--- config.mk ---
export PLATFORM = asap7
export DESIGN_NAME = fetch_sched
export DESIGN_NICKNAME = d
export VERILOG_FILES = /design/src/rtl/fetch_sched.sv
export SDC_FILE = /design/constraint.sdc
export NUM_CORES = 1
export LEC_CHECK = 0
export CAP_MARGIN = 20
export CORE_MARGIN = 1.2
export CORE_UTILIZATION = 30
export CORNER = TC
export DETAILED_ROUTE_END_ITERATION = 10
export DONT_BUFFER_PORTS = 1
export HOLD_SLACK_MARGIN = 3.0
export SKIP_CTS_REPAIR_TIMING = 1
export SLEW_MARGIN = 40
export SYNTH_ARGS = -nofsm -noshare
export SYNTH_HDL_FRONTEND = slang
export SYNTH_SLANG_ARGS = --single-unit
--- constraint.sdc ---
# times in ps, capacitances in fF
create_clock -name clk -period 790 [get_ports clk]
set_clock_uncertainty 15 [all_clocks]
set_input_delay 39.5 -clock clk [delete_from_list [all_inputs] [get_ports clk]]
set_output_delay 39.5 -clock clk [all_outputs]
set_load 2 [all_outputs]
--- src/rtl/fetch_sched.sv ---
// fetch_sched: fetch-stage redirect scheduler.
// Arbitrates jump, branch and exception redirects for the fetch PC. A redirect
// that arrives while fetch is frozen is parked in a pending register. The
// scheduler supervises the flush window that follows an exception.
module fetch_sched #(
    parameter int unsigned EXC_FLUSH_CYCLES = 2
) (
    input  logic        clk,
    input  logic        reset,
    input  logic        stall_req,
    input  logic        jump_req,
    input  logic [31:0] jump_target,
    input  logic        br_req,
    input  logic [31:0] br_target,
    input  logic        exc_req,
    input  logic [31:0] exc_target,
    output logic        stall,
    output logic        pc_src,
    output logic [31:0] next_pc,
    output logic        flushD,
    output logic        flushE,
    output logic [15:0] redirect_cnt
);

    typedef enum logic [1:0] {
        S_RUN   = 2'd0,
        S_HOLD  = 2'd1,
        S_FLUSH = 2'd2
    } state_t;

    // Numeric order of the kinds is the redirect priority.
    typedef enum logic [1:0] {
        K_NONE = 2'd0,
        K_JUMP = 2'd1,
        K_BR   = 2'd2,
        K_EXC  = 2'd3
    } kind_t;

    localparam logic [3:0] FLUSH_LOAD = 4'(EXC_FLUSH_CYCLES);

    state_t      state_q, state_nxt;
    logic [3:0]  fcnt_q, fcnt_nxt;
    kind_t       pend_kind_q, pend_kind_nxt;
    logic [31:0] pend_target_q, pend_target_nxt;

    kind_t       win_kind;
    logic [31:0] win_target;
    kind_t       issue_kind;
    logic [31:0] issue_target;

    assign stall = stall_req;

    // Fixed-priority pick of this cycle's incoming redirect.
    always_comb begin
        win_kind   = K_NONE;
        win_target = 32'h0;
        if (exc_req) begin
            win_kind   = K_EXC;
            win_target = exc_target;
        end else if (br_req) begin
            win_kind   = K_BR;
            win_target = br_target;
        end else if (jump_req) begin
            win_kind   = K_JUMP;
            win_target = jump_target;
        end
    end

    // Next-state, pending/flush-counter updates and redirect outputs.
    always_comb begin
        // NOTE: every output of this block is given a default first so no path can infer a latch.
        state_nxt       = state_q;
        fcnt_nxt        = fcnt_q;
        pend_kind_nxt   = pend_kind_q;
        pend_target_nxt = pend_target_q;
        issue_kind      = K_NONE;
        issue_target    = 32'h0;
        pc_src          = 1'b0;
        next_pc         = 32'h0;
        flushD          = 1'b0;
        flushE          = 1'b0;

        case (state_q)
            S_RUN: begin
                if (win_kind != K_NONE) begin
                    if (!stall_req) begin
                        issue_kind   = win_kind;
                        issue_target = win_target;
                    end else begin
                        pend_kind_nxt   = win_kind;
                        pend_target_nxt = win_target;
                        state_nxt       = S_HOLD;
                    end
                end
            end

            S_HOLD: begin
                if (stall_req) begin
                    // Only a strictly more urgent request displaces the parked one.
                    if (win_kind > pend_kind_q) begin
                        pend_kind_nxt   = win_kind;
                        pend_target_nxt = win_target;
                    end
                end else begin
                    if (win_kind > pend_kind_q) begin
                        issue_kind   = win_kind;
                        issue_target = win_target;
                    end else begin
                        issue_kind   = pend_kind_q;
                        issue_target = pend_target_q;
                    end
                    pend_kind_nxt   = K_NONE;
                    pend_target_nxt = 32'h0;
                    state_nxt       = S_RUN;
                end
            end

            S_FLUSH: begin
                flushD = 1'b1;
                flushE = 1'b1;
                // Branches and jumps come from wrong-path instructions here; drop them.
                if (exc_req) begin
                    if (!stall_req) begin
                        issue_kind   = K_EXC;
                        issue_target = exc_target;
                    end else begin
                        pend_kind_nxt   = K_EXC;
                        pend_target_nxt = exc_target;
                        fcnt_nxt        = 4'd0;
                        state_nxt       = S_HOLD;
                    end
                end else if (fcnt_q <= 4'd1) begin
                    fcnt_nxt  = 4'd0;
                    state_nxt = S_RUN;
                end else begin
                    fcnt_nxt = fcnt_q - 4'd1;
                end
            end

            default: begin
                state_nxt       = S_RUN;
                fcnt_nxt        = 4'd0;
                pend_kind_nxt   = K_NONE;
                pend_target_nxt = 32'h0;
            end
        endcase

        // Common issue path shared by RUN, HOLD and FLUSH.
        if (issue_kind != K_NONE) begin
            pc_src  = 1'b1;
            next_pc = issue_target;
            flushD  = 1'b1;
            flushE  = flushE | (issue_kind == K_BR) | (issue_kind == K_EXC);
            if (issue_kind == K_EXC) begin
                state_nxt = S_FLUSH;
                fcnt_nxt  = FLUSH_LOAD;
            end else begin
                state_nxt = S_RUN;
                fcnt_nxt  = 4'd0;
            end
        end

        // NOTE: outputs are combinational from inputs, so they are masked while reset is held.
        if (!reset) begin
            pc_src  = 1'b0;
            next_pc = 32'h0;
            flushD  = 1'b0;
            flushE  = 1'b0;
        end
    end

    // State, pending redirect, flush counter and redirect counter registers.
    always_ff @(posedge clk or negedge reset) begin
        if (!reset) begin
            state_q       <= S_RUN;
            fcnt_q        <= 4'd0;
            pend_kind_q   <= K_NONE;
            pend_target_q <= 32'h0;
            redirect_cnt  <= 16'h0;
        end else begin
            // NOTE: non-blocking assignments so every register samples pre-edge values.
            state_q       <= state_nxt;
            fcnt_q        <= fcnt_nxt;
            pend_kind_q   <= pend_kind_nxt;
            pend_target_q <= pend_target_nxt;
            redirect_cnt  <= redirect_cnt + 16'(pc_src);
        end
    end

endmodule

After elaboration in Yosys (flattened, before gate mapping). Index checks and enable logic that the tools add are counted.

Bitwise logic cells: 2. Magnitude comparators: 2. Equal/unequal tests: 13. Reductions and logical operators: 7. $add $sub $neg: 2. Mux-type cells: 55.

Operators with widths (count): $mux 32 (16); $pmux 32 s3 (2); $mux 2 (21); $pmux 2 s3 (3); $add 16x1->16 (1); $mux 4 (4); $mux 1 (8); $ne 2x2->1 const B (4); $ne 4x4->1 const B (2); $pmux 4 s2 (1); $eq 2x2->1 const B (3); $ne 3x3->1 const B (2); $le 4x1->1 const B (1); $reduce_and 4->1 (1); $reduce_bool 2->1 (2); $sub 4x1->4 const B (1); $reduce_and 3->1 (1); $eq 2x1->1 const B (1); $gt 2x2->1 (1); $logic_not 2->1 (1); $ne 2x1->1 const B (1); $or 1x1->1 (2); $reduce_and 2->1 (1); $reduce_or 2->1 (1).

Output and inout port bits: 52. Word-level logic and storage cells: 86. Flip-flop bits (word level): 56. Input port bits: 102.

Longest topological paths before layout. Gate-level depths: netlist (run 1).

Depth in word-level cells: 12. Mapped depth: 9. Depth with buffers taken out: 7.

Worst setup path before layout (run 1). OpenSTA, ideal clock, no wires.

Kind: reg2out. From: reg state_q[1]. To: out next_pc[10]. Stages on the path, launching flop included: 7. Required time: 735.5 ps. Slack: 463.0 ps. Buffers on the path: 2. Data arrival time: 272.5 ps. Cells stage by stage: DFFASRHQNx1 -> BUFx2 -> AND2x2 -> OA211x2 -> BUFx2 -> AO222x2 -> AND2x2.

Cells in the longest elaborated chain, start to end: 5. Elaborated cells between the ends (all ways): 8. Those cells by class: eq/ne: 2; mux: 4; reduce/logical: 2.

Ends and longest elaborated chain: from (decl) (RTL line 41) `state_t state_q, state_nxt;`; from (signal assigned) (RTL line 182) `state_q <= state_nxt;`; $eq 2x2->1 (tied with other cells) (RTL line 83) `case (state_q)`; $pmux 2 s3 (RTL line 83); $reduce_bool 2->1 (RTL line 149) `if (issue_kind != K_NONE) begin`; $mux 32 * (RTL line 149); $mux 32 * (RTL line 164) `if (!reset) begin`; to (decl) (RTL line 19) `output logic [31:0] next_pc,`.

Every way passes the cells marked *; elsewhere a longest branch is shown, timed or not.

Worst setup path in the final report (run 1).
From: reg pend_kind_q[1]. To: out next_pc[3].

Cells in the longest elaborated chain, start to end: 7. Elaborated cells between the ends (all ways): 10. Those cells by class: order compare: 1; mux: 8; reduce/logical: 1.

Ends and longest elaborated chain: from (decl) (RTL line 43) `kind_t pend_kind_q, pend_kind_nxt;`; from (signal assigned) (RTL line 184) `pend_kind_q <= pend_kind_nxt;`; $gt 2x2->1 (RTL line 105) `if (win_kind > pend_kind_q) begin`; $mux 2; $mux 2 (RTL line 98) `if (stall_req) begin`; $pmux 2 s3 (RTL line 83); $reduce_bool 2->1 (RTL line 149); $mux 32 * (RTL line 149); $mux 32 * (RTL line 164).

Marked as above.

==> summary.txt, run 1 <==
Setup path
  – CP startpoint: pend_kind_q[1]
  – Worst reg2reg path depth: 6
  – Reg2Reg Launch Point: state_q[0]
  – Worst-path fanout max: 47
  – Crit-path slowest cell: DFFASRHQNx1
  – Critical path cell sequence: OA21x2, AOI21x1, BUFx3, AND2x2, AO21x1, AO21x1, AND2x2
  – Critical path type: register to output pin
  – Critical Path End Type: output pin
  – Crit path arrival time: 482 ps
  – Worst setup endpoint: next_pc[3]
  – Worst EP required: 736 ps
  – Flop2flop setup slack: 295 ps
  – Worst reg2reg endpoint: pend_target_q[29]
  – CP max stage delay: 98 ps
  – Startpoint Class: register

STA
  – Final setup violation count: 0
  – Pins Over Slew Limit: 0
  – Least-Margin Pin Slew: 178 ps
  – Worst slew margin: 44.5%
  – Final setup margin: 254 ps
  – Max Clk Rate: 1870 MHz
  – Final hold violation count: 0
  – Final period util: 67.9%
  – Crit path time final: 536 ps
  – Unrepaired setup endpoints after global routing: no
  – Final setup TNS: 0 ps

Global routing
  – First-pass GRT wire length: 3420 um
  – GRT overflow: 0
  – Total track usage: 7.23%
  – Largest net degree at the start of global routing: 87
  – Vias in the first global route: 6,351

Clock tree
  – Total CTS buffers: 5
  – Skew-Pair Late Insertion Delay: 62 ps
  – Clk slew on worst S/H paths: 33 ps
  – CTS tree: built
  – CTS Buffer Depth: 2
  – H-tree depth: 2
  – Clk sinks: 56
  – Clk root buf: BUFx4

Drt
  – Vias per cell: 8.27
  – 1st-iter DRT viols: 299
  – Vias: 7,117
  – Post-DR wirelength/cell: 2.73 um
  – Routed WL: 2350 um
  – DRT Pass-1 Iters: 4
  – Final ANT Viol Nets: 0
  – Drt drc: 0

Yosys
  – Post-Syn Area: 85.8 sq um
  – Post-synthesis sequential area ratio: 24.7%
  – Synth unique cells: 33
  – Cells after synthesis: 704
  – Yosys reg bits: 56
  – Syn. warnings: 1
  – Syn Area/Cell: 0.122 sq um

Layout
  – Filler Cells Inserted: 1,396
  – Diode count: 0
  – Area Overhead vs Synth: 6.15%
  – Share of cells above drive strength 1: 31.9%
  – Post-Layout Cell Count: 861
  – Final Net Count: 838

Power and ir drop
  – Leak: 61.5 nW
  – Power per cell area: 3620 nW/um^2
  – Worst vdd ir: 0.923 mV

Place
  – Placed insts: 826
  – Port Buffers: 0
  – Worst slack at placement: 237 ps
  – GP Congestion: 0.533
  – DP HPWL: 1660 um

Worst hold path
  – Min-delay worst type: input pin to register
  – Hold path start: exc_req

Die
  – Number of I/O pins: 154
  – Row count: 62
  – Die area: 373 sq um
  – Core box area: 282 sq um
  – Initial core utilization: 30.4%
  – DIE WIDTH: 19.3 um
  – Die height: 19.3 um

Flow run
  – Max Cap Viol: 0

Outcome
  – Status: complete, no violations
-- per-stage QoR --
stage          power [mW]  utilization (%)  area (sq um)  hold slack, ps
3_5_place_dp        0.281             31.0          87.4            6.12
3_3_place_gp        0.277             30.6          86.2            5.98
4_1_cts             0.326             31.4          88.5           -71.2
5_1_grt             0.344             32.3          91.1            3.10
6_report            0.330             32.3          91.1            4.73
2_1_floorplan       0.275                -          88.3            3.34
-- metal layers --
metal | routed length (um) | global-route usage [%]
M2 | 836 | 15.4
M3 | 1070 | 13.7
M4 | 251 | 2.93
M5 | 193 | 3.59
M6 | 0 | 0
M7 | 0 | 0
-- flip-flops by register name (all words and copies together) (netlist names) --
| signal | flops |
|---|---|
| pend_kind_q | 2 |
| pend_target_q | 32 |
| state_q | 2 |
| redirect_cnt | 16 |
| fcnt_q | 4 |
-- power by group --
group / internal (mW) / switching [mW] / total [mW] / leakage [nW]
combinational: 0.0801 / 0.0910 / 0.171 / 50.9
clock: 0.0143 / 0.0314 / 0.0457 / 1.00
sequential: 0.0940 / 0.0190 / 0.113 / 9.60
total: 0.188 / 0.141 / 0.330 / 61.5
-- area by class of cell --
type                    count  area (sq um)  share of cell area [%]
repair buffers             40          4.27                    4.69
inverters                  62          2.78                    3.06
well taps                 124          3.62                    3.97
clock inverters             3         0.539                   0.592
tie cells                  56          2.45                    2.69
flip-flops and latches     56          21.2                    23.3
clock buffers               5         0.510                   0.560
multi-input cells         515          55.7                    61.2
-- critical path, delay by kind of cell (launching register included) --
| family | cells | cell delay (ps) |
|---|---|---|
| compound gates | 4 | 144 |
| flops | 1 | 98 |
| buf+inv | 1 | 89 |
| simple gates | 2 | 66 |
-- cell families (layout without fill, tap and decap cells) --
logic type | after synthesis | after routing | synth area share (%)
buffers and inverters | 132 | 110 | 10.3
DFF | 56 | 56 | 24.7
AOI/OAI and AO/OA | 321 | 321 | 43.5
xor gates and xnor gates | 14 | 14 | 2.77
other | 1 | 56 | 0.0510
and+or+nand+nor | 180 | 180 | 18.7
-- synth_stat cells --
cell type,instances,area [sq um]
BUFx3,9,0.787
OR4x1,8,0.816
OA21x2,10,1.02
OR5x1,3,0.350
XNOR2x1,9,1.57
AO32x1,22,2.57
NOR2x1,31,2.71
AO222x2,24,4.20
OR3x1,11,0.962
OA31x2,1,0.219
OA33x2,1,0.146
AND2x2,97,8.49
TIEHIx1,1,0.0437
BUFx4f,3,0.350
AO21x1,91,7.96
DFFASRHQNx1,56,21.2
AOI22x1,4,0.583
OA22x2,6,0.875
AND4x1,1,0.102
BUFx2,48,3.50
OAI21x1,31,3.62
NAND2x1,7,0.612
AND3x1,15,1.31
INVx3,1,0.0729
XNOR2x2,5,0.802
AO221x1,29,4.23
AOI21x1,71,8.28
INVx2,2,0.117
BUFx6f,10,1.46
OR2x2,6,0.525
AND2x4,1,0.146
INVx1,59,2.58
OA211x2,31,3.62
-- layout by cell type, fill, tap and decap left out, types with 5 or more instances in the layout --
cell | synthesis | routed
AND2x2 | 97 | 97
AO21x1 | 91 | 90
AOI21x1 | 71 | 71
INVx1 | 59 | 58
DFFASRHQNx1 | 56 | 56
TIEHIx1 | 1 | 56
NOR2x1 | 31 | 31
OA211x2 | 31 | 31
OAI21x1 | 31 | 31
AO221x1 | 29 | 29
AO222x2 | 24 | 24
AO32x1 | 22 | 22
BUFx2 | 48 | 21
AND3x1 | 15 | 15
OR3x1 | 11 | 11
OA21x2 | 10 | 10
XNOR2x1 | 9 | 9
OR4x1 | 8 | 8
NAND2x1 | 7 | 7
OR2x2 | 6 | 6
OA22x2 | 6 | 6
XNOR2x2 | 5 | 5
BUFx4 | 0 | 5
BUFx6f | 10 | 5
BUFx3 | 9 | 5
-- how the worst min path moves through the flow --
stage	slack, ps	endpoint	cells past startpoint
finish	5	state_q[1]	3
CTS	-71	pend_target_q[23]	0
detailed placement	6	pend_target_q[23]	0
global placement	6	pend_target_q[23]	0
floorplan	3	fcnt_q[0]	0
global route	3	pend_target_q[27]	4
No activity file was read; power rests on OpenSTA's default activity.
==> run 2: changes to the inputs <==
==> constraint.sdc (replaced) <==
# times in ps, capacitances in fF
create_clock -name clk -period 431 [get_ports clk]
set_clock_uncertainty 15 [all_clocks]
set_input_delay 21.55 -clock clk [delete_from_list [all_inputs] [get_ports clk]]
set_output_delay 21.55 -clock clk [all_outputs]
set_load 2 [all_outputs]
==> summary.txt, run 2 (synthesized netlist as in run 1, its figures left out) <==
Outcome
  – Status: complete, no violations

Layout
  – Biggest registers after layout: pend_target_q (32), redirect_cnt (16), fcnt_q (4)
  – Largest reg by FF count: pend_target_q
  – Largest register FFs: 32 (unchanged)
  – Diode count: 0 (unchanged)
  – Filler Cells Inserted: 1,373 (-1.6%)
  – Register area: 21.2 sq um (unchanged)
  – Design area: 94.1 sq um (+3.2%)
  – Commonest non-fill, non-tap cells in the layout: AND2x2 (97), AO21x1 (90), AOI21x1 (71)
  – Final Util: 33.3% (+1.0 points)
  – Area Overhead vs Synth: 9.56%
  – Final Net Count: 881 (+5.1%)
  – Multi-input logic area: 55.8 sq um (+0.21%)
  – Most common cell after layout, fill and taps aside: AND2x2
  – Share of cells above drive strength 1: 35.6% (+3.8 points)
  – Post-Layout Cell Count: 904 (+5.0%)

Setup path
  – Crit path arrival time: 381 ps (-101 ps)
  – Critical Path End Type: output pin
  – Critical path type: register to output pin
  – Flop2flop setup slack: 70 ps (-225 ps)
  – Worst-path fanout max: 21 (-55%)
  – Startpoint Class: register
  – Worst reg2reg endpoint: pend_target_q[31]
  – Crit-path slowest cell: DFFASRHQNx1
  – CP most frequent cell: AND2x2
  – CP startpoint: state_q[1]
  – Critical path cell sequence: BUFx3, AND2x2, OA211x2, AO222x2, AND2x2
  – Reg2Reg Launch Point: state_q[0]
  – CP max stage delay: 78 ps (-20 ps)
  – Worst reg2reg path depth: 6 (unchanged)
  – Worst setup endpoint: next_pc[8]
  – Worst EP required: 394 ps (-341 ps)

Global routing
  – Vias in the first global route: 6,284 (-1.1%)
  – GRT overflow: 0 (unchanged)
  – First-pass GRT wire length: 3470 um (+1.4%)
  – Total track usage: 7.36% (+0.12 points)
  – Largest net degree at the start of global routing: 87 (unchanged)

Power and ir drop
  – Overall Power: 624 uW (+89%)
  – Power per cell area: 6640 nW/um^2 (+83%)
  – Leak: 64.1 nW (+4.3%)
  – Combinational power share: 52.9% (+1.0 points)
  – Sw Ratio: 42.2% (-0.67 points)
  – Worst vdd ir: 1.94 mV (+110%)
  – Sequential share of power: 32.8% (-1.5 points)
  – Int Power: 361 uW (+91%)
  – P_sw: 263 uW (+86%)
  – Clock network power share: 14.3% (+0.5 points)

Drt
  – Vias: 7,458 (+4.8%)
  – Drt drc: 0 (unchanged)
  – Routed WL: 2520 um (+7.1%)
  – WL M4: 302 um (+20%)
  – WL M2: 895 um (+7.1%)
  – DRT Pass-1 Iters: 4 (unchanged)
  – 1st-iter DRT viols: 168 (-44%)
  – Vias per cell: 8.25 (-0.19%)
  – Final ANT Viol Nets: 0 (unchanged)
  – Wire length on M3: 1150 um (+8.1%)
  – Highest routed layer: M5
  – Post-DR wirelength/cell: 2.79 um (+2.0%)

Clock tree
  – Skew-Pair Late Insertion Delay: 63 ps (about the same)
  – CTS tree: built
  – H-tree depth: 2 (unchanged)
  – Total CTS buffers: 5 (unchanged)
  – Clk slew on worst S/H paths: 34 ps (about the same)
  – Clk root buf: BUFx4
  – CTS Buffer Depth: 2 (unchanged)
  – Clk sinks: 56 (unchanged)

Worst hold path
  – Min-delay worst type: input pin to register
  – Hold path cells: 5 (+2)

Place
  – Placed cell areas: 87.9 sq um (+0.57%)
  – GP Congestion: 0.555 (+4.1%)
  – Placed insts: 832 (+0.73%)
  – Worst slack at placement: 58.9 ps (-178 ps)
  – Port Buffers: 0 (unchanged)
  – DP HPWL: 1650 um (-0.24%)

STA
  – Final period util: 96.9%
  – Pins Over Slew Limit: 0 (unchanged)
  – Final setup TNS: 0 ps (unchanged)
  – Final setup margin: 13.5 ps (-240 ps)
  – Final hold violation count: 0 (unchanged)
  – Final setup violation count: 0 (unchanged)
  – Crit path time final: 417 ps
  – Unrepaired setup endpoints after global routing: no
  – Hold slack: 5.98 ps (+1.25 ps)
  – Max Clk Rate: 2400 MHz
  – Least-Margin Pin Slew: 134 ps (-43.8 ps)
  – Worst slew margin: 58.2% (+14 points)

Die
  – Core box area: 282 sq um (unchanged)
  – Die height: 19.3 um (unchanged)
  – Initial core utilization: 30.4% (unchanged)
  – Number of I/O pins: 154 (unchanged)
  – Die area: 373 sq um (unchanged)
  – Row count: 62 (unchanged)
  – DIE WIDTH: 19.3 um (unchanged)

Flow run
  – Max Cap Viol: 0 (unchanged)
==> run 2: cell count changes in the layout (fill, tap and decap cells not counted), sizes merged <==
cell | previous run | this run
BUF | 45 | 88
INV | 64 | 63
OA211 | 31 | 32
==> run 2: layout make-up <==
| cell class | count | area share [%] |
|---|---|---|
| clock inverters | 2 | 0.434 |
| tie cells | 56 | 2.60 |
| inverters | 62 | 2.98 |
| repair buffers | 82 | 7.44 |
| well taps | 124 | 3.84 |
| multi-input cells | 516 | 59.4 |
| flip-flops and latches | 56 | 22.6 |
| clock buffers | 6 | 0.760 |
==> run 2: metal layers <==
| metal | up-vias | global-route usage [%] |
|---|---|---|
| M1 | 2654 | - |
| M2 | 4121 | 16.4 |
| M3 | 580 | 13.8 |
| M4 | 103 | 2.68 |
| M5 | 0 | 3.22 |
| M6 | 0 | 0 |
| M7 | - | 0 |
==> run 2: worst max-delay path: cells and delay by family, from the launching register on <==
kind,cells,cell delay [ps]
flops,1,78
buf+inv,1,45
simple gates,2,68
compound gates,2,121
==> run 2: worst min-delay path by stage <==
| stage | start | endpoint | slack (ps) |
|---|---|---|---|
| after floorplan | reset | fcnt_q[0] | -15 |
| after global placement | reset | pend_target_q[25] | -12 |
| after detailed placement | reset | pend_target_q[25] | -12 |
| after CTS | reset | pend_target_q[25] | -87 |
| after global routing | br_target[11] | pend_target_q[11] | 3 |
| final | exc_target[10] | pend_target_q[10] | 6 |
==> run 2: power groups by stage <==
stage / registers [mW] / clock network, mW / logic [mW]
2_1_floorplan: 0.204 / 0 / 0.299
3_3_place_gp: 0.209 / 0 / 0.305
3_5_place_dp: 0.210 / 0 / 0.307
4_1_cts: 0.205 / 0.0912 / 0.308
5_1_grt: 0.208 / 0.0961 / 0.346
6_report: 0.205 / 0.0891 / 0.330
==> run 3: changes to the inputs <==
--- a/config.mk
+++ b/config.mk
@@ -6,12 +6,14 @@
 export NUM_CORES = 1
 export LEC_CHECK = 0
 export CAP_MARGIN = 20
+export CORE_ASPECT_RATIO = 0.6
 export CORE_MARGIN = 1.2
 export CORE_UTILIZATION = 30
 export CORNER = TC
 export DETAILED_ROUTE_END_ITERATION = 10
 export DONT_BUFFER_PORTS = 1
 export HOLD_SLACK_MARGIN = 3.0
+export MAX_ROUTING_LAYER = M5
 export SKIP_CTS_REPAIR_TIMING = 1
 export SLEW_MARGIN = 40
 export SYNTH_ARGS = -nofsm -noshare
==> constraint.sdc (replaced) <==
# times in ps, capacitances in fF
create_clock -name clk -period 431 [get_ports clk]
set_clock_uncertainty 15 [all_clocks]
set_input_delay 64.65 -clock clk [delete_from_list [all_inputs] [get_ports clk]]
set_output_delay 64.65 -clock clk [all_outputs]
set_load 2 [all_outputs]
==> summary.txt, run 3 (synthesized netlist as in run 1, its figures left out) <==
Outcome
  – Status: complete, no violations

Clock tree
  – Skew-Pair Late Insertion Delay: 53 ps (-11 ps)
  – Clk root buf: BUFx8
  – Clk sinks: 56 (unchanged)
  – Total CTS buffers: 5 (unchanged)
  – CTS Buffer Depth: 2 (unchanged)
  – CTS tree: built
  – H-tree depth: 2 (unchanged)
  – Clk slew on worst S/H paths: 22 ps (-13 ps)

Layout
  – Diode count: 0 (unchanged)
  – Commonest non-fill, non-tap cells in the layout: AND2x2 (96), AO21x1 (90), AOI21x1 (71)
  – Largest register FFs: 32 (unchanged)
  – Biggest registers after layout: pend_target_q (32), redirect_cnt (16), fcnt_q (4)
  – Share of cells above drive strength 1: 31.8% (-3.8 points)
  – Final Net Count: 837 (-5.0%)
  – Area Overhead vs Synth: 5.43%
  – Largest reg by FF count: pend_target_q
  – Most common cell after layout, fill and taps aside: AND2x2

Setup path
  – Critical path cell sequence: BUFx3, OA21x2, AO21x2, BUFx4f, AO21x1, AO222x2, AND2x2
  – CP max stage delay: 72 ps (-7 ps)
  – Critical path type: register to output pin
  – Critical Path End Type: output pin
  – Crit path arrival time: 341 ps (-40 ps)
  – Worst EP required: 351 ps (-43 ps)
  – Worst-path fanout max: 15 (-29%)
  – Startpoint Class: register
  – Crit-path slowest cell: DFFASRHQNx1

STA
  – Final setup margin: 10.8 ps (-2.65 ps)
  – Unrepaired setup endpoints after global routing: yes
  – Final setup TNS: 0 ps (unchanged)
  – Least-Margin Pin Slew: 116 ps (-18.2 ps)
  – Pins Over Slew Limit: 0 (unchanged)
  – Final period util: 97.5% (+0.62 points)
  – Final setup violation count: 0 (unchanged)
  – Worst slew margin: 63.9% (+5.7 points)
  – Max Clk Rate: 2380 MHz (-0.63%)
  – Final hold violation count: 0 (unchanged)
  – Crit path time final: 420 ps (+2.65 ps)

Die
  – Number of I/O pins: 154 (unchanged)
  – Die height: 15.5 um (-20%)
  – Row count: 47 (-24%)
  – Core box area: 276 sq um (-2.1%)
  – Die area: 376 sq um (+0.71%)
  – Initial core utilization: 31.1% (+0.65 points)
  – DIE WIDTH: 24.2 um (+25%)

Drt
  – Vias: 7,335 (-1.6%)
  – Vias per cell: 8.84 (+7.1%)
  – Final ANT Viol Nets: 0 (unchanged)
  – Drt drc: 0 (unchanged)
  – DRT Pass-1 Iters: 4 (unchanged)
  – Routed WL: 2570 um (+2.1%)
  – Post-DR wirelength/cell: 3.10 um (+11%)
  – 1st-iter DRT viols: 266 (+58%)

Power and ir drop
  – Worst vdd ir: 1.97 mV (+1.8%)
  – Leak: 62.2 nW (-2.9%)
  – Power per cell area: 7010 nW/um^2 (+5.7%)

Place
  – GP Congestion: 0.600 (+8.0%)
  – Worst slack at placement: 34.9 ps (-23.9 ps)
  – DP HPWL: 1810 um (+9.4%)
  – Port Buffers: 0 (unchanged)

Global routing
  – Vias in the first global route: 6,057 (-3.6%)
  – First-pass GRT wire length: 3590 um (+3.5%)
  – Total track usage: 9.91% (+2.6 points)
  – Largest net degree at the start of global routing: 87 (unchanged)
  – GRT overflow: 0 (unchanged)

Flow run
  – Max Cap Viol: 0 (unchanged)

Worst hold path
  – Min-delay worst type: input pin to async pin
[run 3: changes by cell type in the layout (fill, tap and decap cells not counted), sizes merged]
cell | before | now
BUF | 88 | 41
OA211 | 32 | 34
INV | 63 | 64
[run 3: path summary, 6_finish.rpt]
check	startpoint	to	slack (ps)	depth (start not counted)
min	reset	pend_target_q[10]	15	2
max in group asynchronous	reset	redirect_cnt[13]	347	2
max reg2reg	state_q[1]	pend_target_q[9]	84	8
min in group clk	stall_req	state_q[0]	17	1
min reg2reg	pend_target_q[19]	pend_target_q[19]	41	1
max	pend_kind_q[1]	next_pc[24]	11	7
[run 3: metal layers]
| layer | global-route usage (%) | wire (um) | up-vias |
|---|---|---|---|
| M7 | - | 0 | - |
| M6 | - | 0 | 0 |
| M5 | 2.09 | 111 | 0 |
| M4 | 3.64 | 378 | 102 |
| M3 | 12.9 | 1070 | 639 |
| M2 | 18.9 | 1010 | 4019 |
| M1 | - | - | 2575 |
[run 3: area by class of cell]
| type | count | area (sq um) |
|---|---|---|
| Timing Repair Buffer | 36 | 3.75 |
| Inverter | 62 | 2.78 |
| Fill cell | 1317 | 186 |
| Clock buffer | 5 | 0.875 |
| Multi-Input combinational cell | 518 | 56.2 |
| Clock inverter | 3 | 0.525 |
| Sequential cell | 56 | 21.2 |
| Tie cell | 56 | 2.45 |
| Tap cell | 94 | 2.74 |
[run 3: where the power goes]
part,internal (mW),switching (mW)
registers,0.173,0.0324
logic,0.150,0.175
clock network,0.0446,0.0597
[run 3: through the flow]
| step | hold WS (ps) | instances | cell area, sq um | power (mW) | utilization, % |
|---|---|---|---|---|---|
| after global routing | 15.3 | 830 | 90.5 | 0.659 | 32.8 |
| final | 14.9 | 830 | 90.5 | 0.635 | 32.8 |
| after floorplan | 28.5 | 759 | 88.3 | 0.504 | - |
| after global placement | 32.2 | 810 | 87.5 | 0.520 | 31.7 |
| after detailed placement | 31.9 | 810 | 87.5 | 0.520 | 31.7 |
| after CTS | -30.4 | 818 | 88.9 | 0.624 | 32.2 |
[run 3: critical path, delay by kind of cell, from the launching register on]
family | cells | cell delay (ps)
AND/OR/NAND/NOR | 1 | 24
flip-flops | 1 | 72
AO/OA/AOI/OAI | 4 | 128
buffers and inverters | 2 | 59
